==> src/rtl/conv_psum_accum_pkg.sv <==
// ---------------------------------------------------------------------------
// conv_pkg
// Shared definitions for the partial-sum accumulator:
//   - pass mode encodings (cfg_mode values)
//   - control FSM state encoding (also exported on the debug state port)
// ---------------------------------------------------------------------------
package conv_pkg;

    localparam logic [1:0] MODE_FIRST = 2'd0;  // write raw conv result
    localparam logic [1:0] MODE_ACCUM = 2'd1;  // old + conv, saturated
    localparam logic [1:0] MODE_LAST  = 2'd2;  // as ACCUM, optional ReLU
    // 2'd3 is reserved and behaves exactly like MODE_ACCUM.

    typedef enum logic [1:0] {
        ST_IDLE  = 2'd0,
        ST_RUN   = 2'd1,
        ST_DRAIN = 2'd2,
        ST_DONE  = 2'd3
    } conv_state_e;

endpackage

==> src/rtl/conv_psum_accum_if.sv <==
// ---------------------------------------------------------------------------
// conv_psum_accum_if
// Synchronous single-port-style SRAM bus used by the accumulator.
//   rd_en/rd_addr : read request, rd_data returned one cycle after rd_en
//   wr_en/wr_addr/wr_data : write, committed on the clock edge
// master = accumulator, slave = SRAM.
// Handshake: there is no ready/valid on this bus; the SRAM accepts every
// request on the edge it is presented and always returns read data exactly
// one cycle later.
// ---------------------------------------------------------------------------
interface conv_psum_accum_if #(
    parameter int AddrWidth = 16,
    parameter int WordWidth = 128
);
    logic                 rd_en;
    logic [AddrWidth-1:0] rd_addr;
    logic [WordWidth-1:0] rd_data;
    logic                 wr_en;
    logic [AddrWidth-1:0] wr_addr;
    logic [WordWidth-1:0] wr_data;

    modport master (
        output rd_en, rd_addr, wr_en, wr_addr, wr_data,
        input  rd_data
    );

    modport slave (
        input  rd_en, rd_addr, wr_en, wr_addr, wr_data,
        output rd_data
    );
endinterface

==> src/rtl/conv_psum_accum_sat_adder.sv <==
// ---------------------------------------------------------------------------
// psum_sat_adder
// One lane: signed saturating add a+b, optional ReLU after saturation, then
// AddLatency valid-tagged pipeline registers (AddLatency = 0 is pure comb).
// Ports:
//   clk, rst       : clock, async active-high reset (clears valids and data)
//   in_valid, a, b : operands and their valid tag
//   relu_en        : force negative results to zero
//   out_valid, out_data : delayed result and tag
// ---------------------------------------------------------------------------
module psum_sat_adder #(
    parameter int DataWidth  = 32,
    parameter int AddLatency = 2
) (
    input  logic                        clk,
    input  logic                        rst,
    input  logic                        in_valid,
    input  logic signed [DataWidth-1:0] a,
    input  logic signed [DataWidth-1:0] b,
    input  logic                        relu_en,
    output logic                        out_valid,
    output logic        [DataWidth-1:0] out_data
);

    localparam logic [DataWidth-1:0] MaxVal = {1'b0, {(DataWidth-1){1'b1}}};
    localparam logic [DataWidth-1:0] MinVal = {1'b1, {(DataWidth-1){1'b0}}};

    logic [DataWidth:0]   sum_wide;
    logic [DataWidth-1:0] sat_val;
    logic [DataWidth-1:0] res_val;

    always_comb begin
        sum_wide = {a[DataWidth-1], a} + {b[DataWidth-1], b};
        // Overflow shows up as the two top bits of the widened sum differing;
        // the extra sign bit then tells which rail to clamp to.
        if (sum_wide[DataWidth] != sum_wide[DataWidth-1]) begin
            sat_val = sum_wide[DataWidth] ? MinVal : MaxVal;
        end else begin
            sat_val = sum_wide[DataWidth-1:0];
        end
        res_val = (relu_en && sat_val[DataWidth-1]) ? '0 : sat_val;
    end

    generate
        if (AddLatency == 0) begin : g_comb
            assign out_valid = in_valid;
            assign out_data  = res_val;
        end else begin : g_pipe
            logic [AddLatency-1:0] vld_q;
            logic [AddLatency-1:0] vld_d;
            logic [DataWidth-1:0]  dat_q [AddLatency];
            logic [DataWidth-1:0]  dat_d [AddLatency];

            always_comb begin
                vld_d[0] = in_valid;
                dat_d[0] = res_val;
                for (int i = 1; i < AddLatency; i++) begin
                    vld_d[i] = vld_q[i-1];
                    dat_d[i] = dat_q[i-1];
                end
            end

            always_ff @(posedge clk or posedge rst) begin
                if (rst) begin
                    vld_q <= '0;
                    for (int i = 0; i < AddLatency; i++) begin
                        dat_q[i] <= '0;
                    end
                end else begin
                    vld_q <= vld_d;
                    dat_q <= dat_d;
                end
            end

            assign out_valid = vld_q[AddLatency-1];
            assign out_data  = dat_q[AddLatency-1];
        end
    endgenerate

endmodule

==> src/rtl/conv_psum_accum.sv <==
// ---------------------------------------------------------------------------
// conv_psum_accum
// Multi-lane partial-sum accumulator behind the convolution engine. Each
// accepted beat reads the matching partial sum (except in FIRST mode), adds
// it lane-wise with saturation and writes the result back to the same
// address AddLatency+2 cycles after acceptance.
// Ports:
//   Clk, Rst            : clock, async active-high reset
//   cfg_start/mode/relu/base/len : per-pass configuration, latched on start
//   conv_data/conv_valid: unstallable result stream (lane 0 in LSBs)
//   mem                 : SRAM bus (master side)
//   busy, done          : pass in progress / one-cycle completion pulse
//   err_unexp           : sticky, beat seen outside RUN or past cfg_len
//   dbg_state           : current control state
// Handshake: conv_valid has no ready; a beat is consumed exactly when
// conv_valid is high while the FSM is in RUN, otherwise it is dropped and
// flagged on err_unexp.
// ---------------------------------------------------------------------------
module conv_psum_accum
    import conv_pkg::*;
#(
    parameter int DataWidth  = 32,
    parameter int Lanes      = 4,
    parameter int AddrWidth  = 16,
    parameter int LenWidth   = 16,
    parameter int AddLatency = 2
) (
    input  logic                         Clk,
    input  logic                         Rst,
    input  logic                         cfg_start,
    input  logic [1:0]                   cfg_mode,
    input  logic                         cfg_relu,
    input  logic [AddrWidth-1:0]         cfg_base,
    input  logic [LenWidth-1:0]          cfg_len,
    input  logic [Lanes*DataWidth-1:0]   conv_data,
    input  logic                         conv_valid,
    conv_psum_accum_if.master            mem,
    output logic                         busy,
    output logic                         done,
    output logic                         err_unexp,
    output conv_state_e                  dbg_state
);

    localparam int WordWidth = Lanes * DataWidth;

    conv_state_e          state_q, state_d;
    logic [1:0]           mode_q, mode_d;
    logic                 relu_q, relu_d;
    logic [AddrWidth-1:0] base_q, base_d;
    logic [LenWidth-1:0]  len_q, len_d;
    logic [LenWidth-1:0]  in_cnt_q, in_cnt_d;
    logic [LenWidth-1:0]  out_cnt_q, out_cnt_d;
    logic                 err_q, err_d;
    logic                 s1_valid_q, s1_valid_d;
    logic [WordWidth-1:0] s1_conv_q, s1_conv_d;
    logic                 wr_en_q, wr_en_d;
    logic [WordWidth-1:0] wr_data_q, wr_data_d;

    logic                 accept;
    logic [WordWidth-1:0] addend;
    logic                 relu_en;
    logic [Lanes-1:0]     lane_valid;
    logic [WordWidth-1:0] sum_data;

    assign accept  = conv_valid && (state_q == ST_RUN);
    // In FIRST mode the stored word is ignored so the same pipeline writes
    // the raw convolution result.
    assign addend  = (mode_q == MODE_FIRST) ? '0 : mem.rd_data;
    assign relu_en = relu_q && (mode_q == MODE_LAST);

    assign mem.rd_en   = accept && (mode_q != MODE_FIRST);
    assign mem.rd_addr = base_q + AddrWidth'(in_cnt_q);
    assign mem.wr_en   = wr_en_q;
    assign mem.wr_addr = base_q + AddrWidth'(out_cnt_q);
    assign mem.wr_data = wr_data_q;

    assign busy      = (state_q != ST_IDLE);
    assign done      = (state_q == ST_DONE);
    assign err_unexp = err_q;
    assign dbg_state = state_q;

    generate
        for (genvar l = 0; l < Lanes; l++) begin : g_lane
            psum_sat_adder #(
                .DataWidth (DataWidth),
                .AddLatency(AddLatency)
            ) u_add (
                .clk      (Clk),
                .rst      (Rst),
                .in_valid (s1_valid_q),
                .a        (s1_conv_q[l*DataWidth +: DataWidth]),
                .b        (addend[l*DataWidth +: DataWidth]),
                .relu_en  (relu_en),
                .out_valid(lane_valid[l]),
                .out_data (sum_data[l*DataWidth +: DataWidth])
            );
        end
    endgenerate

    always_comb begin
        state_d    = state_q;
        mode_d     = mode_q;
        relu_d     = relu_q;
        base_d     = base_q;
        len_d      = len_q;
        in_cnt_d   = in_cnt_q;
        out_cnt_d  = out_cnt_q;
        err_d      = err_q;
        s1_valid_d = accept;
        s1_conv_d  = conv_data;
        // All lanes carry the same tag; the AND keeps every lane's tag live.
        wr_en_d    = &lane_valid;
        wr_data_d  = sum_data;

        if (accept) begin
            in_cnt_d = in_cnt_q + 1'b1;
        end
        if (wr_en_q) begin
            out_cnt_d = out_cnt_q + 1'b1;
        end
        // Outside RUN covers both idle-time beats and beats past cfg_len,
        // because RUN is left on the very edge the last beat is taken.
        if (conv_valid && (state_q != ST_RUN)) begin
            err_d = 1'b1;
        end

        case (state_q)
            ST_IDLE: begin
                if (cfg_start) begin
                    mode_d    = cfg_mode;
                    relu_d    = cfg_relu;
                    base_d    = cfg_base;
                    len_d     = cfg_len;
                    in_cnt_d  = '0;
                    out_cnt_d = '0;
                    err_d     = conv_valid;
                    state_d   = (cfg_len == '0) ? ST_DONE : ST_RUN;
                end
            end
            ST_RUN: begin
                if (accept && ((in_cnt_q + 1'b1) == len_q)) begin
                    state_d = ST_DRAIN;
                end
            end
            ST_DRAIN: begin
                if (wr_en_q && ((out_cnt_q + 1'b1) == len_q)) begin
                    state_d = ST_DONE;
                end
            end
            ST_DONE: begin
                state_d = ST_IDLE;
            end
            default: begin
                state_d = ST_IDLE;
            end
        endcase
    end

    always_ff @(posedge Clk or posedge Rst) begin
        if (Rst) begin
            state_q    <= ST_IDLE;
            mode_q     <= '0;
            relu_q     <= 1'b0;
            base_q     <= '0;
            len_q      <= '0;
            in_cnt_q   <= '0;
            out_cnt_q  <= '0;
            err_q      <= 1'b0;
            s1_valid_q <= 1'b0;
            s1_conv_q  <= '0;
            wr_en_q    <= 1'b0;
            wr_data_q  <= '0;
        end else begin
            state_q    <= state_d;
            mode_q     <= mode_d;
            relu_q     <= relu_d;
            base_q     <= base_d;
            len_q      <= len_d;
            in_cnt_q   <= in_cnt_d;
            out_cnt_q  <= out_cnt_d;
            err_q      <= err_d;
            s1_valid_q <= s1_valid_d;
            s1_conv_q  <= s1_conv_d;
            wr_en_q    <= wr_en_d;
            wr_data_q  <= wr_data_d;
        end
    end

endmodule

==> src/flat_wrapper.sv <==
// flat-port wrapper written by rule: the top's interface ports become plain ports
module conv_psum_accum_flat import conv_pkg::*;
#(
    parameter int DataWidth  = 32,
    parameter int Lanes      = 4,
    parameter int AddrWidth  = 16,
    parameter int LenWidth   = 16,
    parameter int AddLatency = 2
)
  (Clk, Rst, cfg_start, cfg_mode, cfg_relu, cfg_base, cfg_len, conv_data, conv_valid, busy, done, err_unexp, dbg_state, mem_rd_en, mem_rd_addr, mem_wr_en, mem_wr_addr, mem_wr_data, mem_rd_data);
  conv_psum_accum_if #(.AddrWidth(AddrWidth), .WordWidth(((32) * (4)))) mem_i ();
  input  logic Clk;
  input  logic Rst;
  input  logic cfg_start;
  input  logic [1:0] cfg_mode;
  input  logic cfg_relu;
  input  logic [AddrWidth-1:0] cfg_base;
  input  logic [LenWidth-1:0] cfg_len;
  input  logic [Lanes*DataWidth-1:0] conv_data;
  input  logic conv_valid;
  output logic busy;
  output logic done;
  output logic err_unexp;
  output conv_state_e dbg_state;
  output wire logic [$bits(mem_i.rd_en)-1:0] mem_rd_en;
  output wire logic [$bits(mem_i.rd_addr)-1:0] mem_rd_addr;
  output wire logic [$bits(mem_i.wr_en)-1:0] mem_wr_en;
  output wire logic [$bits(mem_i.wr_addr)-1:0] mem_wr_addr;
  output wire logic [$bits(mem_i.wr_data)-1:0] mem_wr_data;
  input wire logic [$bits(mem_i.rd_data)-1:0] mem_rd_data;
  assign mem_rd_en = mem_i.rd_en;
  assign mem_rd_addr = mem_i.rd_addr;
  assign mem_wr_en = mem_i.wr_en;
  assign mem_wr_addr = mem_i.wr_addr;
  assign mem_wr_data = mem_i.wr_data;
  assign mem_i.rd_data = mem_rd_data;
  conv_psum_accum #(.DataWidth(DataWidth), .Lanes(Lanes), .AddrWidth(AddrWidth), .LenWidth(LenWidth), .AddLatency(AddLatency)) u_core (.Clk(Clk), .Rst(Rst), .cfg_start(cfg_start), .cfg_mode(cfg_mode), .cfg_relu(cfg_relu), .cfg_base(cfg_base), .cfg_len(cfg_len), .conv_data(conv_data), .conv_valid(conv_valid), .mem(mem_i), .busy(busy), .done(done), .err_unexp(err_unexp), .dbg_state(dbg_state));
endmodule
==> config.mk <==
export PLATFORM = asap7
export DESIGN_NAME = conv_psum_accum_flat
export DESIGN_NICKNAME = d
export VERILOG_FILES = /design/src/rtl/conv_psum_accum_pkg.sv /design/src/rtl/conv_psum_accum_if.sv /design/src/rtl/conv_psum_accum_sat_adder.sv /design/src/rtl/conv_psum_accum.sv /design/src/flat_wrapper.sv
export SDC_FILE = /design/constraint.sdc
export NUM_CORES = 1
export LEC_CHECK = 0
export ABC_AREA = 1
export BUFFER_PORTS_ARGS = -buffer_cell BUFx2_ASAP7_75t_R
export CORE_MARGIN = 1
export CORE_UTILIZATION = 35
export CORNER = TC
export DETAILED_ROUTE_END_ITERATION = 10
export GPL_TIMING_DRIVEN = 1
export PLACE_DENSITY = 0.55
export SLEW_MARGIN = 5
export SYNTH_ARGS = -nofsm -noshare
export SYNTH_HDL_FRONTEND = slang
export SYNTH_HIERARCHICAL = 1
export SYNTH_MINIMUM_KEEP_SIZE = 0
export SYNTH_SLANG_ARGS = --single-unit
==> constraint.sdc <==
# times in ps, capacitances in fF
create_clock -name Clk -period 1050 [get_ports Clk]
set_clock_uncertainty 5 [all_clocks]
set_input_delay 52.5 -clock Clk [delete_from_list [all_inputs] [get_ports Clk]]
set_output_delay 52.5 -clock Clk [all_outputs]
set_load 2 [all_outputs]
==> results by group, run 1 <==
Global routing
  • Gr usage total: under 10%
  • Final global-route overflow total: 0
  • Vias in the first global route: 32400
  • Largest net degree at the start of global routing: between 100 and 150
  • First-pass GRT wire length: approximately 17000 um

Synthesis
  • Area leader, netlist: DFFASRHQNx1
  • Cell with the most instances after synthesis: INVx1
  • Async SR Flop Fraction: between 90% and 100%
  • Synthesis-stage register bit count: roughly 600
  • Library cells used by synthesis: 43
  • Synth Instances: ~3600
  • Register area share after synthesis: a little under half
  • Yosys warnings: 37
  • Main flop type after synthesis: DFFASRHQNx1
  • Yosys top cell area share: 46.0%
  • Largest cells by area after synthesis: DFFASRHQNx1, INVx1, AND2x2
  • Avg Cell Area, Syn: 0.137 um2
  • Top cell types by occurrence after synthesis: INVx1, DFFASRHQNx1, AND2x2
  • Mapped cell area: 488 um2

Flow run
  • Max cap viols: 0

Clock tree
  • CTS tree: done
  • CTS clk-pin slew, worst paths: ~19 ps
  • CTS resizes: 0
  • CTS Buffer Depth: 3
  • Number of post-CTS setup repair buffers: 0
  • H-tree Lvls: 2
  • CTS root buf: BUFx8
  • # clock sinks: roughly 590
  • Clock latency on the worst-skew pair: 98 ps
  • Total CTS buffers: 37

Run status
  • Status: complete, no violations

Timing
  • Fmax: between 1000 and 1500 MHz
  • # setup viols final: 0
  • Worst slew margin: 17.9%
  • Final TNS setup: 0 ps
  • Hold Fails Final Rpt: 0
  • Pins Over Slew Limit: 0
  • Final min period: ~800 ps
  • Unrepaired setup endpoints after global routing: no
  • Final period utilization: roughly three quarters
  • Least-Margin Pin Slew: 263 ps

Power and ir drop
  • Total chip power: approximately 0.0036 W
  • Leak: between 400 and 500 nW
  • Power Dens Cells: a little under 6000 nW/um2
  • Peak VDD IR: around 2.8 mV

Floorplan
  • Total I/O pin count: ~460
  • Die ar.: 1550 um2
  • Rows: 138
  • CORE AREA: ~1400 um2
  • Die height: slightly below 40 um
  • Initial Util: 35.1%
  • Die width: a little under 40 um

Route
  • Vias per cell: 6.06
  • Drt pass-1 iters: 4
  • DR DRC count: 0
  • Via Count: 33800
  • Avg WL per Cell: between 2 and 2.5 um
  • Wl on M2: about 4300 um
  • DR iter-0 viols: between 500 and 600
  • DR WL M3: between 5000 and 6000 um
  • M4 WL: 651 um
  • ANT nets after route: 0
  • DRT Wirelength: around 11000 um

Placement
  • Routability cong.: 0.582
  • Port bufs: about 460
  • DP HPWL: 8770 um

Worst setup path
  • R2r endpoint: u_core/g_lane[2].u_add/g_pipe.dat_d[20]$_DFF_PP0_
  • Crit end category: flip-flop
  • Reg2reg setup slack: 253 ps
  • Worst R2R Path Depth: 17
  • Setup crit start kind: flip-flop
  • Data arrival, critical path: approximately 870 ps
  • Critical path class: flip-flop to flip-flop
  • Worst Path Max Fanout: approximately 110
  • Worst EP required: approximately 1100 ps
  • Crit path launch: u_core/mode_q[1]$_DFFE_PP0P_
  • Reg2Reg Launch Point: u_core/mode_q[1]$_DFFE_PP0P_
  • Worst setup endpoint: u_core/g_lane[2].u_add/g_pipe.dat_d[20]$_DFF_PP0_

Finish
  • N_diodes: 0
  • Ratio of cells with drive above 1 in the final layout: a little under two fifths
  • Layout fillers: between 7000 and 8000
  • Synthesis-to-layout area growth: 25.9%
  • Nets: 5510

Hold path
  • Hold crit path type: primary input to flip-flop
-- per-layer routing --
layer | track usage, % | vias to the layer above | share of wire [%]
M3 | 18.6 | 1233 | 51
M4 | 1.87 | 355 | 5.8
M6 | 0 | 0 | 0
M2 | 19.2 | 18700 | 38
M7 | 0 | - | 0
M1 | - | 13500 | -
M5 | 2.32 | 0 | 4.4
-- placed cells by master (no fill, tap or decap), types with 57 or more instances in the layout --
master          n
NOR2x1        245
OA21x2         57
XNOR2x2        62
AOI21x1       246
NAND2x1       269
XOR2x2        161
AO21x1        190
DFFASRHQNx1   592
BUFx2        1078
AND2x2        355
TIEHIx1       592
OAI21x1       244
INVx1         775
-- critical path, cell delays in order (launching register included) --
cell         delay [ps]
DFFASRHQNx1          69
AND2x2               33
INVx3                10
BUFx10               32
AND2x2               51
XNOR2x2              48
NOR2x1               21
AO21x1               31
INVx2                13
OAI21x1              15
AOI21x1              18
OAI21x1              22
AO21x1               26
FAx1                 71
OA21x2               56
INVx1               107
OA21x2               46
AO21x2               20
-- sequential cells by signal, summed over array words and instances, names as in the netlist --
| signal | flops |
|---|---|
| u_core/g_lane.u_add/g_pipe.vld_q | 8 |
| u_core/g_lane.u_add/out_data | 128 |
| u_core/len_q | 16 |
| u_core/in_cnt_q | 16 |
| u_core/base_q | 16 |
| u_core/dbg_state | 2 |
| u_core/mem.wr_en | 1 |
| u_core/s1_conv_q | 128 |
| u_core/g_lane.u_add/g_pipe.dat_d | 128 |
| u_core/out_cnt_q | 16 |
| u_core/err_unexp | 1 |
| u_core/mode_q | 2 |
| u_core/s1_valid_q | 1 |
| u_core/mem.wr_data | 128 |
| u_core/relu_q | 1 |
-- worst min path at each step --
stage,slack (ps),depth (start not counted),start,endpoint
after global routing,0.3,4,conv_data[24],u_core/s1_conv_q[24]$_DFF_PP0_
after floorplan,37,0,conv_data[0],u_core/s1_conv_q[0]$_DFF_PP0_
after global placement,42,1,u_core/g_lane[3].u_add/g_pipe.dat_d[2]$_DFF_PP0_,u_core/g_lane[3].u_add/out_data[2]$_DFF_PP0_
final,11,4,conv_data[14],u_core/s1_conv_q[14]$_DFF_PP0_
after detailed placement,42,1,u_core/g_lane[2].u_add/g_pipe.dat_d[10]$_DFF_PP0_,u_core/g_lane[2].u_add/out_data[10]$_DFF_PP0_
after CTS,0.004,4,conv_data[20],u_core/s1_conv_q[20]$_DFF_PP0_
-- power by group --
group / switching, W / internal, W / total [W]
combinational: 0.00108 / 0.000855 / 0.00194
sequential: 0.000134 / 0.00104 / 0.00118
clock: 0.000252 / 0.000267 / 0.000518
total: 0.00147 / 0.00216 / 0.00363
-- stage by stage --
stage / utilization, % / hold slack (ps) / std cells / worst slack, ps / cell area, um2
after floorplan: - / 37.1 / 4139 / 82.5 / 514
after global placement: 39.8 / 41.6 / 4894 / 281 / 554
after detailed placement: 39.8 / 41.9 / 4894 / 285 / 554
after CTS: 44.1 / 0.00450 / 5572 / 277 / 614
after global routing: 44.2 / 0.349 / 5574 / 224 / 614
final: 44.2 / 11.1 / 5574 / 253 / 614
-- cells by family after synthesis --
logic type | share of synthesized area [%]
AO/OA/AOI/OAI | 18.0
other | 0.0448
flip-flops | 46.0
AND/OR/NAND/NOR | 19.3
XOR/XNOR | 7.40
buffers and inverters | 8.36
adder cells (fa/ha/maj) | 0.932
-- what timing repair did --
| item | in CTS | in global routing |
|---|---|---|
| hold buffers | 614 | 1 |
| hold endpoints to repair | 263 | 1 |
| endpoints found under the setup margin | 0 | 0 |
-- area by class of cell --
type	count	area (um2)	area share [%]
Tap cell	346	10.1	1.64
Clock buffer	47	12.8	2.09
Timing Repair Buffer	1089	80.3	13.1
Clock inverter	17	2.20	0.358
Inverter	808	35.9	5.85
Sequential cell	592	224	36.5
Multi-Input combinational cell	2083	223	36.2
Tie cell	592	25.9	4.22
No activity file was read; power rests on OpenSTA's default activity.
==> run 2: changes to the inputs <==
Settings changed: ABC_AREA 1 to 0, PLACE_DENSITY 0.55 to 0.56.
Clock period 1050 ps to 829 ps, I/O delays scaled along.
==> run 2 against run 1 <==
Effect of this change:
- cell count is 3.7% lower
- via count up 0.78%
- synthesized area fell by 1.7%
- hold slack got worse by 4.6 ps
- design area shrank 0.11%
- sequential share of layout area about the same
- sequential power grew 24%
- largest power group unchanged
==> results by group, run 2 <==
Run status
  • Status: complete, no violations (unchanged)

Finish
  • Count of non-filler cells in the finished layout: 5367 (was 5574)
  • Ratio of cells with drive above 1 in the final layout: 47.1% (was 36.9%)
  • Commonest non-fill, non-tap cell in the layout: BUFx2 (unchanged)
  • N_diodes: 0 (unchanged)
  • Nets: 5305 (was 5510)
  • Most frequent cells in the layout: BUFx2, INVx1, DFFASRHQNx1, TIEHIx1, AND2x2 (unchanged)
  • Fin area: 614 um2 (about the same)
  • Synthesis-to-layout area growth: 27.9% (was 25.9%)

Clock tree
  • Total CTS buffers: 37 (unchanged)
  • CTS clk-pin slew, worst paths: 19 ps (about the same)
  • H-tree Lvls: 2 (unchanged)
  • CTS resizes: 0 (unchanged)
  • CTS Hold Bufs: 741 (was 614)
  • CTS Buffer Depth: 3 (unchanged)
  • Number of post-CTS setup repair buffers: 0 (unchanged)
  • CTS root buf: BUFx8 (unchanged)
  • # clock sinks: 592 (unchanged)
  • Clock latency on the worst-skew pair: 99 ps (was 98 ps)
  • CTS tree: done (unchanged)

Timing
  • Final period utilization: 95.5% (was 75.9%)
  • Worst slew margin: 22.5% (was 17.9%)
  • Hold Fails Final Rpt: 0 (unchanged)
  • Fmax: 1260 MHz (was 1250 MHz)
  • Least-Margin Pin Slew: 248 ps (was 263 ps)
  • Unrepaired setup endpoints after global routing: no (unchanged)
  • Pins Over Slew Limit: 0 (unchanged)
  • Final min period: 791 ps (was 797 ps)
  • Final TNS setup: 0 ps (unchanged)
  • # setup viols final: 0 (unchanged)

Floorplan
  • Initial Util: 35.3% (was 35.1%)
  • Die height: 39.0 um (was 39.3 um)
  • Total I/O pin count: 462 (unchanged)
  • Die width: 39.0 um (was 39.3 um)
  • CORE AREA: 1360 um2 (was 1390 um2)
  • Die ar.: 1520 um2 (was 1550 um2)
  • Rows: 136 (was 138)

Power and ir drop
  • Sequential fraction of design power: 36.2% (was 32.3%)
  • Comb pwr share: 47.3% (was 53.4%)
  • Power share of the clock group: 16.5% (was 14.3%)
  • Switching Power: 0.00143 W (was 0.00147 W)
  • Power Dens Cells: 6560 nW/um2 (was 5910 nW/um2)
  • Leak: 411 nW (about the same)
  • Power Internal: 0.00259 W (was 0.00216 W)
  • Peak VDD IR: 3.20 mV (was 2.76 mV)
  • Switching fraction of total power: 35.6% (was 40.5%)

Synthesis
  • Main flop type after synthesis: DFFASRHQNx1 (unchanged)
  • Yosys warnings: 37 (unchanged)
  • Library cells used by synthesis: 40 (was 43)
  • Avg Cell Area, Syn: 0.147 um2 (was 0.137 um2)
  • Cell with the most instances after synthesis: INVx1 (unchanged)
  • Mapped cell area: 480 um2 (was 488 um2)
  • Area leader, netlist: DFFASRHQNx1 (unchanged)
  • Synth Instances: 3256 (was 3552)
  • Yosys top cell area share: 46.8% (was 46.0%)
  • Synthesis-stage register bit count: 592 (unchanged)
  • Top cell types by occurrence after synthesis: INVx1, DFFASRHQNx1, AND2x2 (unchanged)
  • Largest cells by area after synthesis: DFFASRHQNx1, AND2x2, XOR2x2 (was DFFASRHQNx1, INVx1, AND2x2)
  • Register area share after synthesis: 46.8% (was 46.0%)
  • Async SR Flop Fraction: 100% (unchanged)

Placement
  • Area after DPL: 543 um2 (was 554 um2)
  • DP HPWL: 8390 um (was 8770 um)
  • Port bufs: 461 (unchanged)
  • Routability cong.: 0.584 (was 0.582)
  • DP Cell Count: 4558 (was 4894)

Worst setup path
  • Critical path class: flip-flop to flip-flop (unchanged)
  • Crit-path cells: NAND2x1, BUFx10, AND2x2, XOR2x2, AND2x2, AO21x1, OR3x1, OA211x2, OA21x2, OR2x2, FAx1, NOR2x1, OR2x2, AO21x1, AOI211x1, AOI211x1, OA211x2 (was AND2x2, INVx3, BUFx10, AND2x2, XNOR2x2, NOR2x1, AO21x1, INVx2, OAI21x1, AOI21x1, OAI21x1, AO21x1, FAx1, OA21x2, INVx1, OA21x2, AO21x2)
  • Data arrival, critical path: 861 ps (was 866 ps)
  • Crit end category: flip-flop (unchanged)
  • Worst Path Max Fanout: 84 (was 109)
  • Worst EP required: 899 ps (was 1119 ps)
  • Critical path's largest stage delay: 94 ps (was 107 ps)
  • Crit path max-delay cell type: FAx1 (was INVx1)
  • Setup crit start kind: flip-flop (unchanged)

Route
  • ANT nets after route: 0 (unchanged)
  • DRT Wirelength: 11200 um (about the same)
  • DR iter-0 viols: 883 (was 515)
  • Via Count: 34000 (was 33800)
  • Avg WL per Cell: 2.08 um (was 2.00 um)
  • Vias per cell: 6.34 (was 6.06)
  • Drt pass-1 iters: 4 (unchanged)
  • DR DRC count: 0 (unchanged)

Global routing
  • Gr usage total: 8.66% (was 8.64%)
  • Largest net degree at the start of global routing: 124 (was 110)
  • First-pass GRT wire length: 17000 um (was 17300 um)
  • Vias in the first global route: 31700 (was 32400)
  • Final global-route overflow total: 0 (unchanged)

Hold path
  • Hold crit path type: primary input to flip-flop (unchanged)

Flow run
  • Max cap viols: 0 (unchanged)
[run 2: logic make-up (layout without fill, tap and decap cells)]
logic type	after synthesis	count (layout)	synth area share, %
buf+inv	723	1906	7.26
flops	592	592	46.8
compound gates	573	573	14.2
other cells	5	592	0.0456
fa+ha+maj	136	136	3.90
xor+xnor	304	304	10.2
simple gates	923	923	17.6
[run 2: final timing paths]
| kind | to | depth (start not counted) | start | slack [ps] |
|---|---|---|---|---|
| max | u_core/g_lane[2].u_add/g_pipe.dat_d[30]$_DFF_PP0_ | 17 | u_core/mode_q[0]$_DFFE_PP0P_ | 38 |
| min | u_core/g_lane[0].u_add/g_pipe.dat_d[1]$_DFF_PP0_ | 4 | mem_rd_data[1] | 6 |
| max reg2reg | u_core/g_lane[2].u_add/g_pipe.dat_d[30]$_DFF_PP0_ | 17 | u_core/mode_q[0]$_DFFE_PP0P_ | 38 |
| min reg2reg | u_core/g_lane[1].u_add/g_pipe.vld_q[1]$_DFF_PP0_ | 1 | u_core/g_lane[1].u_add/g_pipe.vld_q[0]$_DFF_PP0_ | 32 |
| max in group asynchronous | u_core/s1_conv_q[122]$_DFF_PP0_ | 6 | Rst | 614 |
| min in group asynchronous | u_core/g_lane[1].u_add/g_pipe.vld_q[0]$_DFF_PP0_ | 5 | Rst | 15 |
[run 2: stage by stage]
stage	util, %	worst slack [ps]	hold slack, ps	power (W)
after floorplan	-	161	26.1	0.00294
after global placement	40.0	67.9	41.6	0.00330
after detailed placement	40.0	58.9	41.9	0.00331
after CTS	45.2	48.2	0.0489	0.00405
after global routing	45.2	3.36	1.51	0.00418
final	45.2	37.5	6.46	0.00403
[run 2: layer usage]
metal | track usage (%) | wire length, um | up-vias
M2 | 20.4 | 4450 | 18900
M4 | 2.14 | 852 | 350
M7 | 0 | 0 | -
M1 | - | - | 13300
M3 | 17.5 | 5380 | 1498
M5 | 2.47 | 490 | 2
M6 | 0 | 0 | 0
[run 2: cell type report]
class	count	area (um2)
Fill cell	6846	745
Timing Repair Buffer	1222	89.7
Clock buffer	47	12.7
Clock inverter	20	3.60
Inverter	617	27.1
Multi-Input combinational cell	1936	220
Tie cell	592	25.9
Sequential cell	592	224
Tap cell	341	9.94
[run 2: power by group through the flow]
| stage | clock network [W] | logic, W | registers (W) |
|---|---|---|---|
| after floorplan | 0 | 0.00153 | 0.00141 |
| after global placement | 0 | 0.00182 | 0.00148 |
| after detailed placement | 0 | 0.00183 | 0.00148 |
| after CTS | 0.000678 | 0.00191 | 0.00146 |
| after global routing | 0.000702 | 0.00201 | 0.00148 |
| final | 0.000664 | 0.00190 | 0.00146 |
[run 2: worst max-delay path: cells and delay by family, from the launching register on]
family	cells	cell delay [ps]
and+or+nand+nor	7	287
AOI/OAI and AO/OA	7	173
xor gates and xnor gates	1	36
adders and majority gates	1	94
DFF	1	69
buffers and inverters	1	34
==> run 3: changes to the inputs <==
Settings changed: BUFFER_PORTS_ARGS -buffer_cell BUFx2_ASAP7_75t_R to -buffer_cell BUFx4_ASAP7_75t_R.
==> run 3 against run 2 <==
Effect of this change:
- count of clock-buffer cells in the layout decreased by 1
- design area increased by 0.62%
- cell count decreased by 2.3%
- routed wire length decreased by 1.1%
- critical path depth decreased by 1
- fmax increased by 0.39%
- die area unchanged
- critical path type unchanged
- largest cell class unchanged
==> results by group, run 3 (synthesis results as in run 2) <==
Finish
  • Final Util: 45.5% (was 45.2%)
  • Seq. cell area: 224 um2 (unchanged)
  • Multi-input logic area: 220 um2 (unchanged)
  • Most frequent cells in the layout: BUFx2, INVx1, DFFASRHQNx1, TIEHIx1, BUFx4 (was BUFx2, INVx1, DFFASRHQNx1, TIEHIx1, AND2x2)
  • Layout fillers: 6879 (was 6846)
  • Synthesis-to-layout area growth: 28.7% (was 27.9%)
  • Ratio of cells with drive above 1 in the final layout: 45.7% (was 47.1%)
  • Nets: 5183 (was 5305)
  • Commonest non-fill, non-tap cell in the layout: BUFx2 (unchanged)
  • N_diodes: 0 (unchanged)

Run status
  • Status: complete, no violations (unchanged)

Floorplan
  • Die width: 39.0 um (unchanged)
  • Initial Util: 35.3% (unchanged)
  • Die ar.: 1520 um2 (unchanged)
  • CORE AREA: 1360 um2 (unchanged)
  • Die height: 39.0 um (unchanged)
  • Total I/O pin count: 462 (unchanged)
  • Rows: 136 (unchanged)

Worst setup path
  • Worst Path Max Fanout: 37 (was 84)
  • Worst R2R Path Depth: 16 (was 17)
  • Crit end category: flip-flop (unchanged)
  • Worst EP required: 899 ps (about the same)
  • Reg2Reg Launch Point: u_core/mode_q[0]$_DFFE_PP0P_ (unchanged)
  • R2r endpoint: u_core/g_lane[2].u_add/g_pipe.dat_d[18]$_DFF_PP0_ (was u_core/g_lane[2].u_add/g_pipe.dat_d[30]$_DFF_PP0_)
  • Reg2reg setup slack: 41 ps (was 38 ps)
  • Setup crit start kind: flip-flop (unchanged)
  • Data arrival, critical path: 858 ps (was 861 ps)
  • Critical path class: flip-flop to flip-flop (unchanged)

Route
  • ANT nets after route: 0 (unchanged)
  • DRT Wirelength: 11000 um (was 11200 um)
  • Drt pass-1 iters: 4 (unchanged)
  • Via Count: 33300 (was 34000)
  • DR iter-0 viols: 831 (was 883)
  • DR DRC count: 0 (unchanged)
  • Avg WL per Cell: 2.11 um (was 2.08 um)
  • Vias per cell: 6.35 (was 6.34)

Global routing
  • Largest net degree at the start of global routing: 109 (was 124)
  • Final global-route overflow total: 0 (unchanged)
  • Gr usage total: 8.57% (was 8.66%)
  • Vias in the first global route: 31000 (was 31700)
  • First-pass GRT wire length: 16800 um (was 17000 um)

Power and ir drop
  • Power Dens Cells: 6660 nW/um2 (was 6560 nW/um2)
  • Leak: 427 nW (was 411 nW)
  • Peak VDD IR: 3.18 mV (was 3.20 mV)

Flow run
  • Max cap viols: 0 (unchanged)

Clock tree
  • H-tree Lvls: 2 (unchanged)
  • CTS tree: done (unchanged)
  • CTS root buf: BUFx8 (unchanged)
  • CTS resizes: 0 (unchanged)
  • Total CTS buffers: 37 (unchanged)
  • # clock sinks: 592 (unchanged)
  • CTS Buffer Depth: 3 (unchanged)
  • Clock latency on the worst-skew pair: 98 ps (was 99 ps)
  • CTS clk-pin slew, worst paths: 16 ps (was 19 ps)

Timing
  • Unrepaired setup endpoints after global routing: no (unchanged)
  • Hold Fails Final Rpt: 0 (unchanged)
  • Pins Over Slew Limit: 0 (unchanged)
  • Final min period: 788 ps (was 791 ps)
  • Least-Margin Pin Slew: 261 ps (was 248 ps)
  • Fmax: 1270 MHz (was 1260 MHz)
  • Worst slew margin: 18.6% (was 22.5%)
  • Final TNS setup: 0 ps (unchanged)
  • # setup viols final: 0 (unchanged)
  • Final period utilization: 95.1% (was 95.5%)

Placement
  • Port bufs: 461 (unchanged)
  • DP HPWL: 8540 um (was 8390 um)
  • Routability cong.: 0.575 (was 0.584)

Hold path
  • Hold crit path type: primary input to asynchronous set/reset pin (was primary input to flip-flop)
run 3: changes by cell type in the layout (fill, tap and decap cells not counted), sizes merged:
cell     delta
CKINVDC     -3
BUF       -123
run 3: worst max-delay path by stage:
| stage | endpoint | slack (ps) | from |
|---|---|---|---|
| 5_1_grt | u_core/g_lane[2].u_add/g_pipe.dat_d[18]$_DFF_PP0_ | 4 | u_core/mode_q[0]$_DFFE_PP0P_ |
| 3_3_place_gp | u_core/g_lane[2].u_add/g_pipe.dat_d[18]$_DFF_PP0_ | 52 | u_core/mode_q[0]$_DFFE_PP0P_ |
| 2_1_floorplan | u_core/g_lane[1].u_add/g_pipe.dat_d[25]$_DFF_PP0_ | 161 | u_core/mode_q[0]$_DFFE_PP0P_ |
| 3_5_place_dp | u_core/g_lane[2].u_add/g_pipe.dat_d[18]$_DFF_PP0_ | 42 | u_core/mode_q[0]$_DFFE_PP0P_ |
| 4_1_cts | u_core/g_lane[2].u_add/g_pipe.dat_d[18]$_DFF_PP0_ | 35 | u_core/mode_q[0]$_DFFE_PP0P_ |
| 6_report | u_core/g_lane[2].u_add/g_pipe.dat_d[18]$_DFF_PP0_ | 41 | u_core/mode_q[0]$_DFFE_PP0P_ |
run 3: layer usage:
| metal | part of all wire (%) | vias to the layer above | routed length [um] | GRT usage (%) |
|---|---|---|---|---|
| M1 | - | 13000 | - | - |
| M2 | 40 | 18600 | 4390 | 20.1 |
| M3 | 48 | 1388 | 5330 | 17.3 |
| M4 | 8.2 | 307 | 903 | 2.64 |
| M5 | 3.8 | 0 | 418 | 2.04 |
| M6 | 0 | 0 | 0 | 0 |
| M7 | 0 | - | 0 | 0 |
run 3: through the flow:
stage                     cell area (um2)  hold slack (ps)  setup slack, ps  total power, W  instances
after floorplan                       505             26.1              161         0.00294       3843
after global placement                557             41.7             51.9         0.00340       4563
after detailed placement              557             41.9             42.4         0.00341       4563
after CTS                             617           0.0286             35.4         0.00414       5241
after global routing                  617            0.412             3.51         0.00427       5241
final                                 617             9.35             40.6         0.00411       5241
run 3: area by class of cell:
class / count / area share (%)
flip-flops and latches: 592 / 36.3
multi-input cells: 1936 / 35.7
repair buffers: 1100 / 15.3
inverters: 617 / 4.40
tie cells: 592 / 4.19
clock buffers: 46 / 2.08
well taps: 341 / 1.61
clock inverters: 17 / 0.439
run 3: worst max-delay path, cell delays in order (launching register included):
cell and delay [ps]:
DFFASRHQNx1 70, NAND2x1 65, BUFx6f 45, AND2x2 39, XOR2x2 32, OA211x2 40, AOI211x1 33, NOR3x1 37
OA211x2 46, OA21x2 27, OR2x2 24, FAx1 94, OAI21x1 68, BUFx3 52, NAND2x1 15, AOI211x1 17
AO211x2 27
run 3: timing repair:
| item | CTS | global route |
|---|---|---|
| hold buffers | 615 | 0 |
| hold endpoints to repair | 301 | 0 |
| setup endpoints to repair | 0 | 1 |
| setup buffers | 0 | 0 |
run 3: where the power goes:
| group | switching, W | total, W | internal [W] |
|---|---|---|---|
| Clock | 0.000320 | 0.000660 | 0.000340 |
| Combinational | 0.000935 | 0.00199 | 0.00106 |
| Sequential | 0.000168 | 0.00146 | 0.00129 |
| Total | 0.00142 | 0.00411 | 0.00269 |
